File: src/rtl/ef_decoder.sv
// EF up/down counter decoder: recovers E/F from successive 2-bit state codes,
// tracks net position and saturating move count, and flags illegal jumps.
module ef_decoder #(
  parameter int POS_W = 8
) (
  input  logic             clk,
  input  logic             reset,
  input  logic [1:0]       present,
  input  logic             clr_err,
  output logic             e_out,
  output logic             f_out,
  output logic             valid,
  output logic             step_err,
  output logic             err_sticky,
  output logic [POS_W-1:0] position,
  output logic [POS_W-1:0] moves
);

  typedef enum logic [1:0] {
    ACQUIRE = 2'd0,
    TRACK   = 2'd1,
    FAULT   = 2'd2
  } state_t;

  state_t           r_state;
  logic [1:0]       r_prev;
  logic [1:0]       r_legal_cnt;
  logic             r_e;
  logic             r_f;
  logic             r_valid;
  logic             r_step_err;
  logic             r_err_sticky;
  logic [POS_W-1:0] r_position;
  logic [POS_W-1:0] r_moves;

  logic [1:0]       w_delta;
  logic             w_move;
  logic             w_up;
  logic             w_illegal;
  logic [POS_W-1:0] w_pos_next;
  logic [POS_W-1:0] w_moves_next;

  // delta is the modulo-4 distance travelled since the previous sample.
  always_comb begin
    w_delta      = present - r_prev;
    w_move       = w_delta[0];
    w_up         = (w_delta == 2'd1);
    w_illegal    = (w_delta == 2'd2);
    w_pos_next   = w_up ? r_position + POS_W'(1) : r_position - POS_W'(1);
    w_moves_next = (&r_moves) ? r_moves : r_moves + POS_W'(1);
  end

  always_ff @(posedge clk) begin
    if (reset) begin
      r_state      <= ACQUIRE;
      r_prev       <= 2'b00;
      r_legal_cnt  <= 2'd0;
      r_e          <= 1'b0;
      r_f          <= 1'b0;
      r_valid      <= 1'b0;
      r_step_err   <= 1'b0;
      r_err_sticky <= 1'b0;
      r_position   <= '0;
      r_moves      <= '0;
    end else begin
      r_prev     <= present;
      r_step_err <= 1'b0;
      // NOTE: non-blocking assignments resolve last-write-wins, so the set of
      // err_sticky in the illegal branches below overrides this clear.
      if (clr_err) r_err_sticky <= 1'b0;

      case (r_state)
        ACQUIRE: begin
          r_e     <= 1'b0;
          r_state <= TRACK;
          r_valid <= 1'b1;
        end

        TRACK: begin
          if (w_illegal) begin
            r_e          <= 1'b0;
            r_step_err   <= 1'b1;
            r_err_sticky <= 1'b1;
            r_legal_cnt  <= 2'd0;
            r_state      <= FAULT;
            r_valid      <= 1'b0;
          end else begin
            r_e <= w_move;
            if (w_move) begin
              r_f        <= w_up;
              r_position <= w_pos_next;
              r_moves    <= w_moves_next;
            end
          end
        end

        FAULT: begin
          if (w_illegal) begin
            r_e          <= 1'b0;
            r_step_err   <= 1'b1;
            r_err_sticky <= 1'b1;
            r_legal_cnt  <= 2'd0;
          end else begin
            r_e <= w_move;
            if (w_move) r_f <= w_up;
            // Second consecutive legal sample re-enters TRACK and counts this step.
            if (r_legal_cnt == 2'd1) begin
              r_legal_cnt <= 2'd0;
              r_state     <= TRACK;
              r_valid     <= 1'b1;
              if (w_move) begin
                r_position <= w_pos_next;
                r_moves    <= w_moves_next;
              end
            end else begin
              r_legal_cnt <= r_legal_cnt + 2'd1;
            end
          end
        end

        default: begin
          r_e     <= 1'b0;
          r_state <= ACQUIRE;
          r_valid <= 1'b0;
        end
      endcase
    end
  end

  assign e_out      = r_e;
  assign f_out      = r_f;
  assign valid      = r_valid;
  assign step_err   = r_step_err;
  assign err_sticky = r_err_sticky;
  assign position   = r_position;
  assign moves      = r_moves;

endmodule

File: config.mk
export PLATFORM = ihp-sg13g2
export DESIGN_NAME = ef_decoder
export DESIGN_NICKNAME = d
export VERILOG_FILES = /design/src/rtl/ef_decoder.sv
export SDC_FILE = /design/constraint.sdc
export NUM_CORES = 1
export LEC_CHECK = 0
export BUFFER_PORTS_ARGS = -buffer_cell sg13g2_buf_2
export CORE_MARGIN = 20
export CORE_UTILIZATION = 50
export CTS_CLUSTER_SIZE = 4
export DETAILED_ROUTE_END_ITERATION = 10
export PLACE_DENSITY = 0.87
export SYNTH_ARGS = -nofsm -noshare
export SYNTH_HDL_FRONTEND = slang
export SYNTH_SLANG_ARGS = --single-unit
File: constraint.sdc
create_clock -name clk -period 1.1 [get_ports clk]
set_input_delay 0.11 -clock clk [delete_from_list [all_inputs] [get_ports clk]]
set_output_delay 0.11 -clock clk [all_outputs]
set_load 0.01 [all_outputs]
Word-level counts from Yosys, hierarchy flattened --
Index checks and enable logic that the tools add are counted.
Cells by class: $add $sub $neg 5, multipliers 0, div/mod/pow operators 0, $lt $le $gt $ge 0, equal/unequal tests 9, shift operators 0, multiplexer cells 28, bitwise logic cells 2, reduce and logical (&&, ||, !) cells 10
Operators by type and width (count):
- 2-to-1 mux 8 bit | 10
- case mux 8 bit (2 select lines) | 2
- adder 8 x 1 -> 8 bit (second input constant) | 2
- 2-to-1 mux 2 bit | 6
- inequality test 2 bit (second input constant) | 4
- AND reduction 8 bit | 1
- subtractor 8 x 1 -> 8 bit (second input constant) | 1
- 2-to-1 mux 1 bit | 7
- == test 2 x 1 -> 1 bit (second input constant) | 3
- case mux 2 bit (3 select lines) | 1
- AND reduction 3 bit | 2
- == test 2 bit (second input constant) | 2
- case mux 2 bit (2 select lines) | 1
- AND reduction 4 bit | 1
- OR reduction 2 bit | 2
- case mux 1 bit (3 select lines) | 1
- OR reduction 3 bit | 1
- adder 2 x 1 -> 2 bit (second input constant) | 1
- logical NOT 2 bit | 1
- inverter 1 bit | 2
- AND reduction 2 bit | 1
- nonzero test 2 bit | 1
- subtractor 2 bit | 1
Word-level totals: bits in registers 27, bits in latches 0, bits in writable memories 0, ROM bits 0, output and inout bits 21, memories kept 0

Logic depth before layout (Yosys ltp) --
Gate-level depths: netlist of run 1.
depth after elaboration 7, gate-level depth with buffers 7, gate-level depth less buffers 5

Worst setup path after synthesis of run 1 --
Ideal clock, no wire load.
path type register -> register, start register r_state[0], end register r_position[4], in the netlist position[4], library setup time 0.122 ns, data arrival time 0.984 ns, data required time 0.978 ns, path slack -0.006 ns, cell stages (with the launch flop) 8, clock period less this slack 1.106 ns, cell sequence dfrbpq_1 > nor2b_1 > a21oi_2 > or2_1 > buf_4 > buf_16 > a21oi_2 > mux2_1
On the way: word-level cells in the longest chain between the ends 3, elaborated cells on any way between the ends 8, those cells by class eq/ne: 5; mux: 1; reduce/logical: 2
RTL lines:
- from (decl) | line 25 | state_t r_state;
- from (signal assigned) | line 55 | r_state <= ACQUIRE;
- from (signal assigned) | line 75 | r_state <= TRACK;
- from (signal assigned) | line 85 | r_state <= FAULT;
- == test 2 x 1 -> 1 bit or == test 2 bit (tied branches) | line 72 | case (r_state)
- inequality test 2 bit (no source line) or nonzero test 2 bit (tied branches)
- AND reduction 4 bit (no source line)
- to (signal assigned) | line 91 | r_position <= w_pos_next;
- to (signal assigned) | line 112 | r_position <= w_pos_next;
- to (decl) | line 33 | logic [POS_W-1:0] r_position;
Several ways; a longest one is shown, not always the timed one. A chain may end at the register's enable or synchronous reset.

Worst setup path after layout of run 1 --
start register r_prev[1], end register r_position[1], in the netlist position[1]
On the way: word-level cells in the longest chain between the ends 7, elaborated cells on any way between the ends 12, those cells by class add/sub: 1; eq/ne: 4; mux: 6; reduce/logical: 1
RTL lines:
- from (decl) | line 26 | logic [1:0] r_prev;
- from (signal assigned) | line 66 | r_prev <= present;
- subtractor 2 bit (*) | line 45 | w_delta = present - r_prev;
- == test 2 x 1 -> 1 bit | line 47 | w_up = (w_delta == 2'd1);
- 2-to-1 mux 8 bit | line 49 | w_pos_next = w_up ? r_position + POS_W'(1) : r_position - POS_W'(1);
- 2-to-1 mux 8 bit | line 89, 111
- 2-to-1 mux 8 bit | line 107 | if (r_legal_cnt == 2'd1) begin
- 2-to-1 mux 8 bit | line 98 | if (w_illegal) begin
- case mux 8 bit (2 select lines) | line 72
Every way passes the cells marked *; elsewhere a longest branch is shown, timed or not. The select of a mux whose other input is x is not followed.

==> run_results.csv, run 1 <==
group,metric,value,unit
place,hpwl,3460,um
timing,skew,0.00424,ns
status,violations,"setup timing",
timing,max-slew-margin-rel,90.7,%
power,power_density,641,mW/mm2
power,p_seq_share,64.5,%
synth,ys.flop_type,"dfrbpq_1",
hold_path,hold_path_class,"input pin to flop",
synth,synth.avg_cell_area,17.2,um2
synth,yosysUniqueCellTypes,34,
clock_network,cts_root_buf,"buf_4",
timing,finalWorstPathRequiredPeriod,1.16,ns
timing,slew_viol_final,0,
finish,seqCellArea,0.00128,mm2
timing,hold_violations,0,
finish,fin_nets,240,
timing,worst_slack,-0.0570,ns
floorplanning,io_pins,26,
clock_network,postCtsHoldBufs,0,
setup_path,cp.buffers_inverters,2,
synth,syn_area,0.00264,mm2
finish,drive_above_1_share,23.4,%
clock_network,cts_tree,"done",
detailed_routing,vias_per_cell,5.26,
setup_path,slowest_stage,"mux2_1",
floorplanning,die_w,113,um
timing,setup-violations-final,6,
timing,post-route-period-util,105,%
timing,fin_hold_ws,0.0711,ns
setup_path,critical_path.top_delay_family,"XOR/XNOR gates",
setup_path,critPathMaxFanout,8,
detailed_routing,ant_nets,0,
setup_path,cpPeakStageDelay,0.21,ns
finish,multi_input_area,0.00127,mm2
setup_path,path_class,"flop to flop",
detailed_routing,drc,0,
global_route,grt_usage,5.27,%
power,sw_frac_of_total,20.3,%
timing,drv_fanout,0,
clock_network,cts_buffers,5,
global_route,grt_max_degree,9,
setup_path,crit_arrival,1.24,ns
timing,rsz0062_at_grt,"yes",
detailed_routing,vias,1236,
floorplanning,taps,0,
synth,yosys_warnings,1,
floorplanning,row_count,18,
run,maxCapViolCount,0,
power,finalPower,0.00214,W
finish,syn_to_final_growth,26.3,%
place,numPortBuffers,25,
power,switchingPower,0.000433,W
floorplanning,die-height,113,um
setup_path,critPathLaunchType,"flop",
clock_network,clock_path_buffers,2,
clock_network,clk_pin_slew,0.05,ns
power,power_frac_comb,17.5,%
timing,fmaxAchievable,0.864,GHz
floorplanning,die_area,0.0127,mm2
timing,worst_slew_pin_slew,0.234,ns
synth,syn_inst,153,
global_route,overflow,0,
finish,final_common_cell,"buf_2",
timing,finalSetupTns,-0.107,ns
detailed_routing,routedWlPerCell,19.8,um
power,ir_drop,0.00528,V
detailed_routing,wirelength,4640,um
place,gp_congestion,0.489,
clock_network,insertion_delay,0.20,ns
global_route,antenna_found_initial,0,
finish,antenna_cells,0,
detailed_routing,drt-initial-drc-count,73,
global_route,grt_pass1_wl,7220,um
clock_network,cts_sinks,26,
clock_network,cts_htree_levels,2,
setup_path,cp.required,1.18,ns
synth,ys_ff_latch,26,
setup_path,worstPathCellList,"xor2_1 -> mux2_1 -> buf_8 -> xnor2_1 -> buf_2 -> o21ai_1 -> a21oi_1",
detailed_routing,dr.pass1.iters,4,
finish,final_cell_mix,"30 x buf_2, 26 x tiehi, 26 x buf_1, 24 x dfrbpq_1, 14 x nor2_1",
setup_path,end_kind,"flop",
status,status,"finished with violations",
floorplanning,start_util,53.9,%
synth,yosysSeqAreaShare,48.3,%
floorplanning,core_area,0.00490,mm2
power,leakage,115,nW
global_route,grt_pass1_vias,1175,
power,clkPwrFrac,18.0,%
finish,n_fill_cell,249,
power,p_int,0.00170,W
[metal layers]
layer / routed length, um / part of all wire [%] / up-vias / GRT usage (%)
Metal5: 0 / 0 / - / 0
Metal4: 105 / 2.3 / 0 / 0
Metal3: 1760 / 38 / 18 / 6.81
Metal2: 2770 / 60 / 532 / 15.4
Metal1: - / - / 686 / -
[synthesized netlist by cell type, types with 2 or more instances]
| library cell | n | area [um2] |
|---|---|---|
| a21oi_1 | 10 | 90.7 |
| a21oi_2 | 2 | 29.0 |
| and2_1 | 3 | 27.2 |
| and3_1 | 2 | 25.4 |
| buf_1 | 2 | 14.5 |
| buf_4 | 2 | 29.0 |
| dfrbpq_1 | 26 | 1270 |
| inv_1 | 5 | 27.2 |
| mux2_1 | 6 | 109 |
| mux2_2 | 2 | 39.9 |
| nand2_1 | 7 | 50.8 |
| nand2b_1 | 5 | 45.4 |
| nand3_1 | 4 | 36.3 |
| nand3b_1 | 4 | 50.8 |
| nand4_1 | 2 | 21.8 |
| nor2_1 | 14 | 102 |
| nor2b_1 | 7 | 63.5 |
| nor3_1 | 7 | 63.5 |
| nor4_1 | 5 | 54.4 |
| o21ai_1 | 10 | 90.7 |
| or2_1 | 3 | 27.2 |
| or3_1 | 6 | 76.2 |
| xnor2_1 | 7 | 102 |
| xor2_1 | 2 | 29.0 |
[per-stage QoR]
stage	area, um2	utilization [%]	instances	setup slack, ns
2_1_floorplan	2820	-	178	0.00531
4_1_cts	3210	65.6	228	-0.0228
6_report	3330	68.0	235	-0.0570
3_3_place_gp	3100	63.3	217	0.0415
3_5_place_dp	3100	63.3	217	-0.0190
5_1_grt	3330	68.0	235	-0.103
[cells by family after synthesis]
family                    synth area share (%)
AOI/OAI and AO/OA                         8.94
xor gates and xnor gates                  4.95
buffers and inverters                     5.64
DFF                                       48.3
muxes                                     5.64
other                                    0.275
and+or+nand+nor                           26.3
[registers in the layout, indices dropped and copies added (netlist names)]
| signal | count |
|---|---|
| e_out | 1 |
| err_sticky | 1 |
| f_out | 1 |
| moves | 8 |
| position | 8 |
| r_legal_cnt | 2 |
| r_prev | 2 |
| r_state | 2 |
| step_err | 1 |
[power groups by stage]
stage | clock network, W | logic (W) | registers (W)
3_5_place_dp | 0 | 0.000345 | 0.00140
6_report | 0.000384 | 0.000374 | 0.00138
2_1_floorplan | 0 | 0.000238 | 0.00141
4_1_cts | 0.000398 | 0.000355 | 0.00138
5_1_grt | 0.000425 | 0.000405 | 0.00138
3_3_place_gp | 0 | 0.000333 | 0.00139
[final cells by class]
type,instances,share of cell area [%]
Sequential cell,26,38.3
Inverter,5,0.817
Timing Repair Buffer,57,14.5
Tie cell,26,5.66
Multi-Input combinational cell,114,38.2
Clock inverter,2,0.327
Clock buffer,5,2.18
[final timing paths]
path | start | endpoint | slack, ns | cells past startpoint
max reg2reg | r_prev[1]$_SDFF_PP0_ | position[1]$_SDFFE_PP0P_ | -0.06 | 7
max | r_prev[1]$_SDFF_PP0_ | position[1]$_SDFFE_PP0P_ | -0.06 | 7
min reg2reg | f_out$_SDFFE_PP0P_ | f_out$_SDFFE_PP0P_ | 0.32 | 2
min | present[1] | r_prev[1]$_SDFF_PP0_ | 0.07 | 2
[repair_timing]
action	in CTS	in global routing
setup endpoints to repair	7	17
gates resized for setup	1	12
pin swaps	2	7
setup buffers	4	8
Note: power is estimated with default switching activity, not from simulation.
==> inputs of run 2 (changes only) <==
--- a/config.mk
+++ b/config.mk
@@ -6,11 +6,13 @@
 export NUM_CORES = 1
 export LEC_CHECK = 0
 export BUFFER_PORTS_ARGS = -buffer_cell sg13g2_buf_2
+export CELL_PAD_IN_SITES_DETAIL_PLACEMENT = 0
+export CELL_PAD_IN_SITES_GLOBAL_PLACEMENT = 2
 export CORE_MARGIN = 20
-export CORE_UTILIZATION = 50
+export CORE_UTILIZATION = 34
 export CTS_CLUSTER_SIZE = 4
 export DETAILED_ROUTE_END_ITERATION = 10
-export PLACE_DENSITY = 0.87
+export PLACE_DENSITY = 0.88
 export SYNTH_ARGS = -nofsm -noshare
 export SYNTH_HDL_FRONTEND = slang
 export SYNTH_SLANG_ARGS = --single-unit
==> run_results.csv, run 2 (same netlist as run 1, synthesis figures left out) <==
group,metric,value,unit
timing,skew,0.00642,ns
global_route,grt_pass1_vias,1239,
timing,rsz0062_at_grt,"yes",
status,status,"completed",
place,dp.cells,221,
global_route,grt_max_degree,9,
place,pre_cts_ws,-0.000944,ns
floorplanning,die_area,0.0164,mm2
timing,fmaxAchievable,0.909,GHz
clock_network,clk_pin_slew,0.05,ns
clock_network,insertion_delay,0.20,ns
global_route,grt_usage,3.92,%
timing,slew_viol_final,0,
global_route,antenna_found_initial,0,
finish,final_cell_mix,"29 x buf_2, 28 x buf_1, 26 x tiehi, 25 x dfrbpq_1, 14 x nor2_1",
floorplanning,start_util,36.1,%
detailed_routing,dr.pass1.iters,4,
detailed_routing,vias_per_cell,5.02,
setup_path,startpoint,"r_prev[1]$_SDFF_PP0_",
floorplanning,io_pins,26,
floorplanning,die_w,128,um
clock_network,cts_root_buf,"buf_4",
timing,setup-violations-final,0,
global_route,overflow,0,
hold_path,hold_path_class,"input pin to flop",
setup_path,critPathMaxFanout,5,
finish,multi_input_area,0.00124,mm2
finish,n_fill_cell,461,
clock_network,cts_htree_levels,2,
detailed_routing,drt-initial-drc-count,35,
power,leakage,257,nW
setup_path,worstPathCellList,"xor2_1 -> mux2_2 -> buf_8 -> nand3b_1 -> a21oi_2 -> mux2_1",
floorplanning,core_area,0.00730,mm2
timing,post-route-period-util,100,%
setup_path,crit_arrival,1.18,ns
timing,worst_slack,0.000107,ns
detailed_routing,vias,1195,
hold_path,hold_depth,2,
detailed_routing,routedWlPerCell,19.0,um
clock_network,cts_tree,"done",
detailed_routing,top_layer_used,"Metal4",
setup_path,regToRegStartpoint,"r_prev[1]$_SDFF_PP0_",
finish,final_common_cell,"buf_2",
run,maxCapViolCount,0,
place,gp_congestion,0.487,
power,ir_drop,0.00504,V
timing,hold_violations,0,
detailed_routing,routed-wl-metal3,1950,um
hold_path,worstHoldStart,"present[1]",
floorplanning,taps,0,
detailed_routing,drc,0,
place,numPortBuffers,25,
clock_network,cts_buffers,5,
timing,worst_slew_pin_slew,0.252,ns
global_route,grt_pass1_wl,7080,um
clock_network,postCtsHoldBufs,0,
timing,drv_fanout,0,
setup_path,cpPeakStageDelay,0.22,ns
floorplanning,die-height,128,um
detailed_routing,ant_nets,0,
finish,antenna_cells,0,
place,hpwl,3440,um
power,power_density,642,mW/mm2
floorplanning,row_count,22,
setup_path,critPathLaunchType,"flop",
setup_path,end_kind,"flop",
timing,max-slew-margin-rel,90.0,%
setup_path,slowest_stage,"mux2_2",
detailed_routing,metal4WireLength,38,um
finish,seqCellArea,0.00128,mm2
setup_path,path_class,"flop to flop",
setup_path,cp.required,1.19,ns
finish,fin_cells,238,
timing,finalWorstPathRequiredPeriod,1.10,ns
finish,syn_to_final_growth,27.1,%
clock_network,clock_path_buffers,2,
detailed_routing,wl_metal2,2540,um
clock_network,cts_sinks,26,
setup_path,reg2regPathDepth,6,
detailed_routing,wirelength,4530,um
finish,drive_above_1_share,22.3,%
finish,fin_nets,243,
[run 2: path summary, 6_finish.rpt]
path                                       to  slack, ns
hold / removal           r_prev[1]$_SDFF_PP0_       0.07
setup / recovery     position[4]$_SDFFE_PP0P_     0.0001
hold reg to reg   r_legal_cnt[1]$_SDFFE_PP0P_       0.30
setup reg to reg     position[4]$_SDFFE_PP0P_     0.0001
[run 2: where the power goes]
part / internal, W / switching, W
logic: 0.000198 / 0.000188
clock network: 0.000174 / 0.000215
registers: 0.00135 / 0.0000285
[run 2: metrics by stage]
step                      power [W]  cell area [um2]   TNS [ns]  utilization (%)  hold WS [ns]
final                       0.00215             3350          0             45.9        0.0715
after global routing        0.00225             3350     -0.536             45.9        0.0612
after CTS                   0.00214             3240          0             44.4        0.0704
after detailed placement    0.00175             3150  -0.000944             43.1         0.281
after global placement      0.00175             3150          0             43.1         0.279
after floorplan             0.00165             2820          0                -         0.200
[run 2: critical path: cells and delay by family (launching register included)]
kind | cells | cell delay (ns)
xor+xnor | 1 | 0.13
buf+inv | 1 | 0.09
mux | 2 | 0.38
simple gates | 1 | 0.12
compound gates | 1 | 0.08
flops | 1 | 0.19
[run 2: repair_timing]
item | in CTS | in global routing
endpoints found under the hold margin | 0 | 0
pin swaps | 1 | 4
setup buffers | 2 | 8
setup endpoints to repair | 6 | 19
resized for setup | 0 | 9
cloned | 0 | 0
[run 2: final cells by class]
cell class / instances / share of cell area (%)
clock buffer: 5 / 2.16
clock inverter: 2 / 0.325
inverter: 5 / 0.812
multi-input combinational: 114 / 37.0
sequential: 26 / 38.0
tie: 26 / 5.63
timing repair buffer: 60 / 16.0
[run 2: layer usage]
layer,up-vias,GRT usage [%]
Metal1,690,-
Metal2,499,9.60
Metal3,6,6.46
Metal4,0,0
Metal5,-,0
==> inputs of run 3 (changes only) <==
--- a/config.mk
+++ b/config.mk
@@ -13,6 +13,7 @@
 export CTS_CLUSTER_SIZE = 4
 export DETAILED_ROUTE_END_ITERATION = 10
 export PLACE_DENSITY = 0.88
+export RECOVER_POWER = 50
 export SYNTH_ARGS = -nofsm -noshare
 export SYNTH_HDL_FRONTEND = slang
 export SYNTH_SLANG_ARGS = --single-unit
==> run_results.csv, run 3 (same netlist as run 1, synthesis figures left out) <==
group,metric,value,unit
clock_network,cts_buffers,5,
detailed_routing,routedWlPerCell,18.9,um
clock_network,clock_path_buffers,2,
detailed_routing,routed-wl-metal3,1970,um
power,clkPwrFrac,18.1,%
power,finalPower,0.00215,W
power,p_seq_share,64.1,%
setup_path,path_class,"flop to flop",
finish,fin_nets,243,
hold_path,hold_path_class,"input pin to flop",
hold_path,worstHoldStart,"present[1]",
detailed_routing,drt-initial-drc-count,33,
clock_network,clk_pin_slew,0.05,ns
status,status,"finished with violations",
global_route,grt_usage,3.92,%
floorplanning,taps,0,
power,power_frac_comb,17.8,%
place,dp.cells,221,
global_route,overflow,0,
clock_network,postCtsHoldBufs,0,
clock_network,cts_tree,"done",
setup_path,regToRegStartpoint,"r_prev[1]$_SDFF_PP0_",
global_route,grt_pass1_vias,1239,
timing,finalWorstPathRequiredPeriod,1.10,ns
global_route,grt_pass1_wl,7080,um
finish,final_common_cell,"buf_1",
global_route,antenna_found_initial,0,
place,hpwl,3440,um
finish,syn_to_final_growth,26.2,%
detailed_routing,vias,1212,
floorplanning,io_pins,26,
setup_path,critPathMaxFanout,5,
power,ir_drop,0.00504,V
power,power_density,644,mW/mm2
timing,fmaxAchievable,0.909,GHz
detailed_routing,dr.pass1.iters,4,
timing,max-slew-margin-rel,89.9,%
setup_path,critPathLaunchType,"flop",
global_route,grt_max_degree,9,
power,sw_frac_of_total,20.0,%
place,numPortBuffers,25,
finish,antenna_cells,0,
timing,post-route-period-util,100,%
detailed_routing,drc,0,
timing,hold_violations,0,
finish,seqCellArea,0.00128,mm2
setup_path,crit_arrival,1.19,ns
finish,final_cell_mix,"41 x buf_1, 26 x tiehi, 25 x dfrbpq_1, 16 x buf_2, 14 x nor2_1",
setup_path,r2r_slack,-0.0003,ns
clock_network,insertion_delay,0.20,ns
detailed_routing,wl_metal2,2490,um
status,violations,"setup timing",
floorplanning,core_area,0.00730,mm2
place,place_area,0.00315,mm2
clock_network,cts_sinks,26,
timing,setup-violations-final,1,
power,p_int,0.00172,W
floorplanning,die-height,128,um
floorplanning,start_util,36.1,%
setup_path,end_kind,"flop",
clock_network,cts_htree_levels,2,
detailed_routing,wirelength,4490,um
detailed_routing,vias_per_cell,5.09,
place,pre_cts_ws,-0.000944,ns
setup_path,cp.required,1.19,ns
setup_path,reg2regPathDepth,6,
finish,stdcell_area,0.00333,mm2
finish,drive_above_1_share,16.8,%
power,leakage,257,nW
floorplanning,row_count,22,
timing,drv_fanout,0,
finish,fin_cells,238,
place,gp_congestion,0.487,
floorplanning,die_w,128,um
hold_path,hold_depth,2,
timing,skew,0.00609,ns
floorplanning,die_area,0.0164,mm2
timing,worst_slew_pin_slew,0.253,ns
run,maxCapViolCount,0,
timing,slew_viol_final,0,
timing,rsz0062_at_grt,"yes",
clock_network,cts_root_buf,"buf_4",
detailed_routing,metal4WireLength,39,um
timing,fin_hold_ws,0.0716,ns
power,switchingPower,0.000430,W
hold_path,hold_end,"r_prev[1]$_SDFF_PP0_",
detailed_routing,ant_nets,0,
finish,n_fill_cell,463,
timing,worst_slack,-0.000260,ns
finish,multi_input_area,0.00124,mm2
setup_path,r2r-end,"position[4]$_SDFFE_PP0P_",
[run 3: cell count changes in the layout (fill, tap and decap cells not counted)]
cell   previous run  this run
buf_2            29        16
buf_1            28        41
[run 3: repair_timing]
action                     CTS  global route
resized for setup            0             9
pin swaps                    1             4
setup buffers                2             8
setup endpoints to repair    6            19
[run 3: through the flow]
step,util [%],setup TNS [ns]
final,45.6,-0.000260
after global routing,45.6,-0.512
after CTS,44.4,0
after detailed placement,43.1,-0.000944
after global placement,43.1,0
after floorplan,-,0
[run 3: power groups by stage]
stage          Clock (W)  Combinational (W)  Sequential, W
2_1_floorplan          0           0.000238        0.00141
3_3_place_gp           0           0.000356        0.00139
3_5_place_dp           0           0.000357        0.00139
4_1_cts         0.000405           0.000362        0.00138
5_1_grt         0.000443           0.000422        0.00138
6_report        0.000388           0.000382        0.00138
[run 3: how the worst max path moves through the flow]
| stage | slack [ns] | cells past startpoint | endpoint | startpoint |
|---|---|---|---|---|
| final | -0.0003 | 6 | position[4]$_SDFFE_PP0P_ | r_prev[1]$_SDFF_PP0_ |
| after detailed placement | -0.0009 | 6 | moves[3]$_SDFFE_PP0P_ | present[0] |
| after floorplan | 0.005 | 7 | position[4]$_SDFFE_PP0P_ | r_state[1]$_SDFFE_PP0P_ |
| after global routing | -0.06 | 6 | position[4]$_SDFFE_PP0P_ | r_prev[1]$_SDFF_PP0_ |
| after global placement | 0.02 | 7 | position[5]$_SDFFE_PP0P_ | present[1] |
| after CTS | 0.0008 | 6 | position[5]$_SDFFE_PP0P_ | r_prev[1]$_SDFF_PP0_ |
[run 3: worst max-delay path, cell delays in order, from the launching register on]
cell      delay [ns]
dfrbpq_1        0.19
xor2_1          0.13
mux2_2          0.22
buf_8           0.09
nand3b_1        0.12
a21oi_2         0.08
mux2_1          0.16
[run 3: area by class of cell]
cell class | count | area share [%]
Clock buffer | 5 | 2.18
Tie cell | 26 | 5.67
Multi-Input combinational cell | 114 | 37.3
Clock inverter | 2 | 0.327
Timing Repair Buffer | 60 | 15.4
Sequential cell | 26 | 38.3
Inverter | 5 | 0.817
[run 3: metal layers]
layer	vias up	share of wire, %	GRT usage (%)
Metal1	692	-	-
Metal2	512	55	9.60
Metal3	8	44	6.46
Metal4	0	0.87	0
Metal5	-	0	0
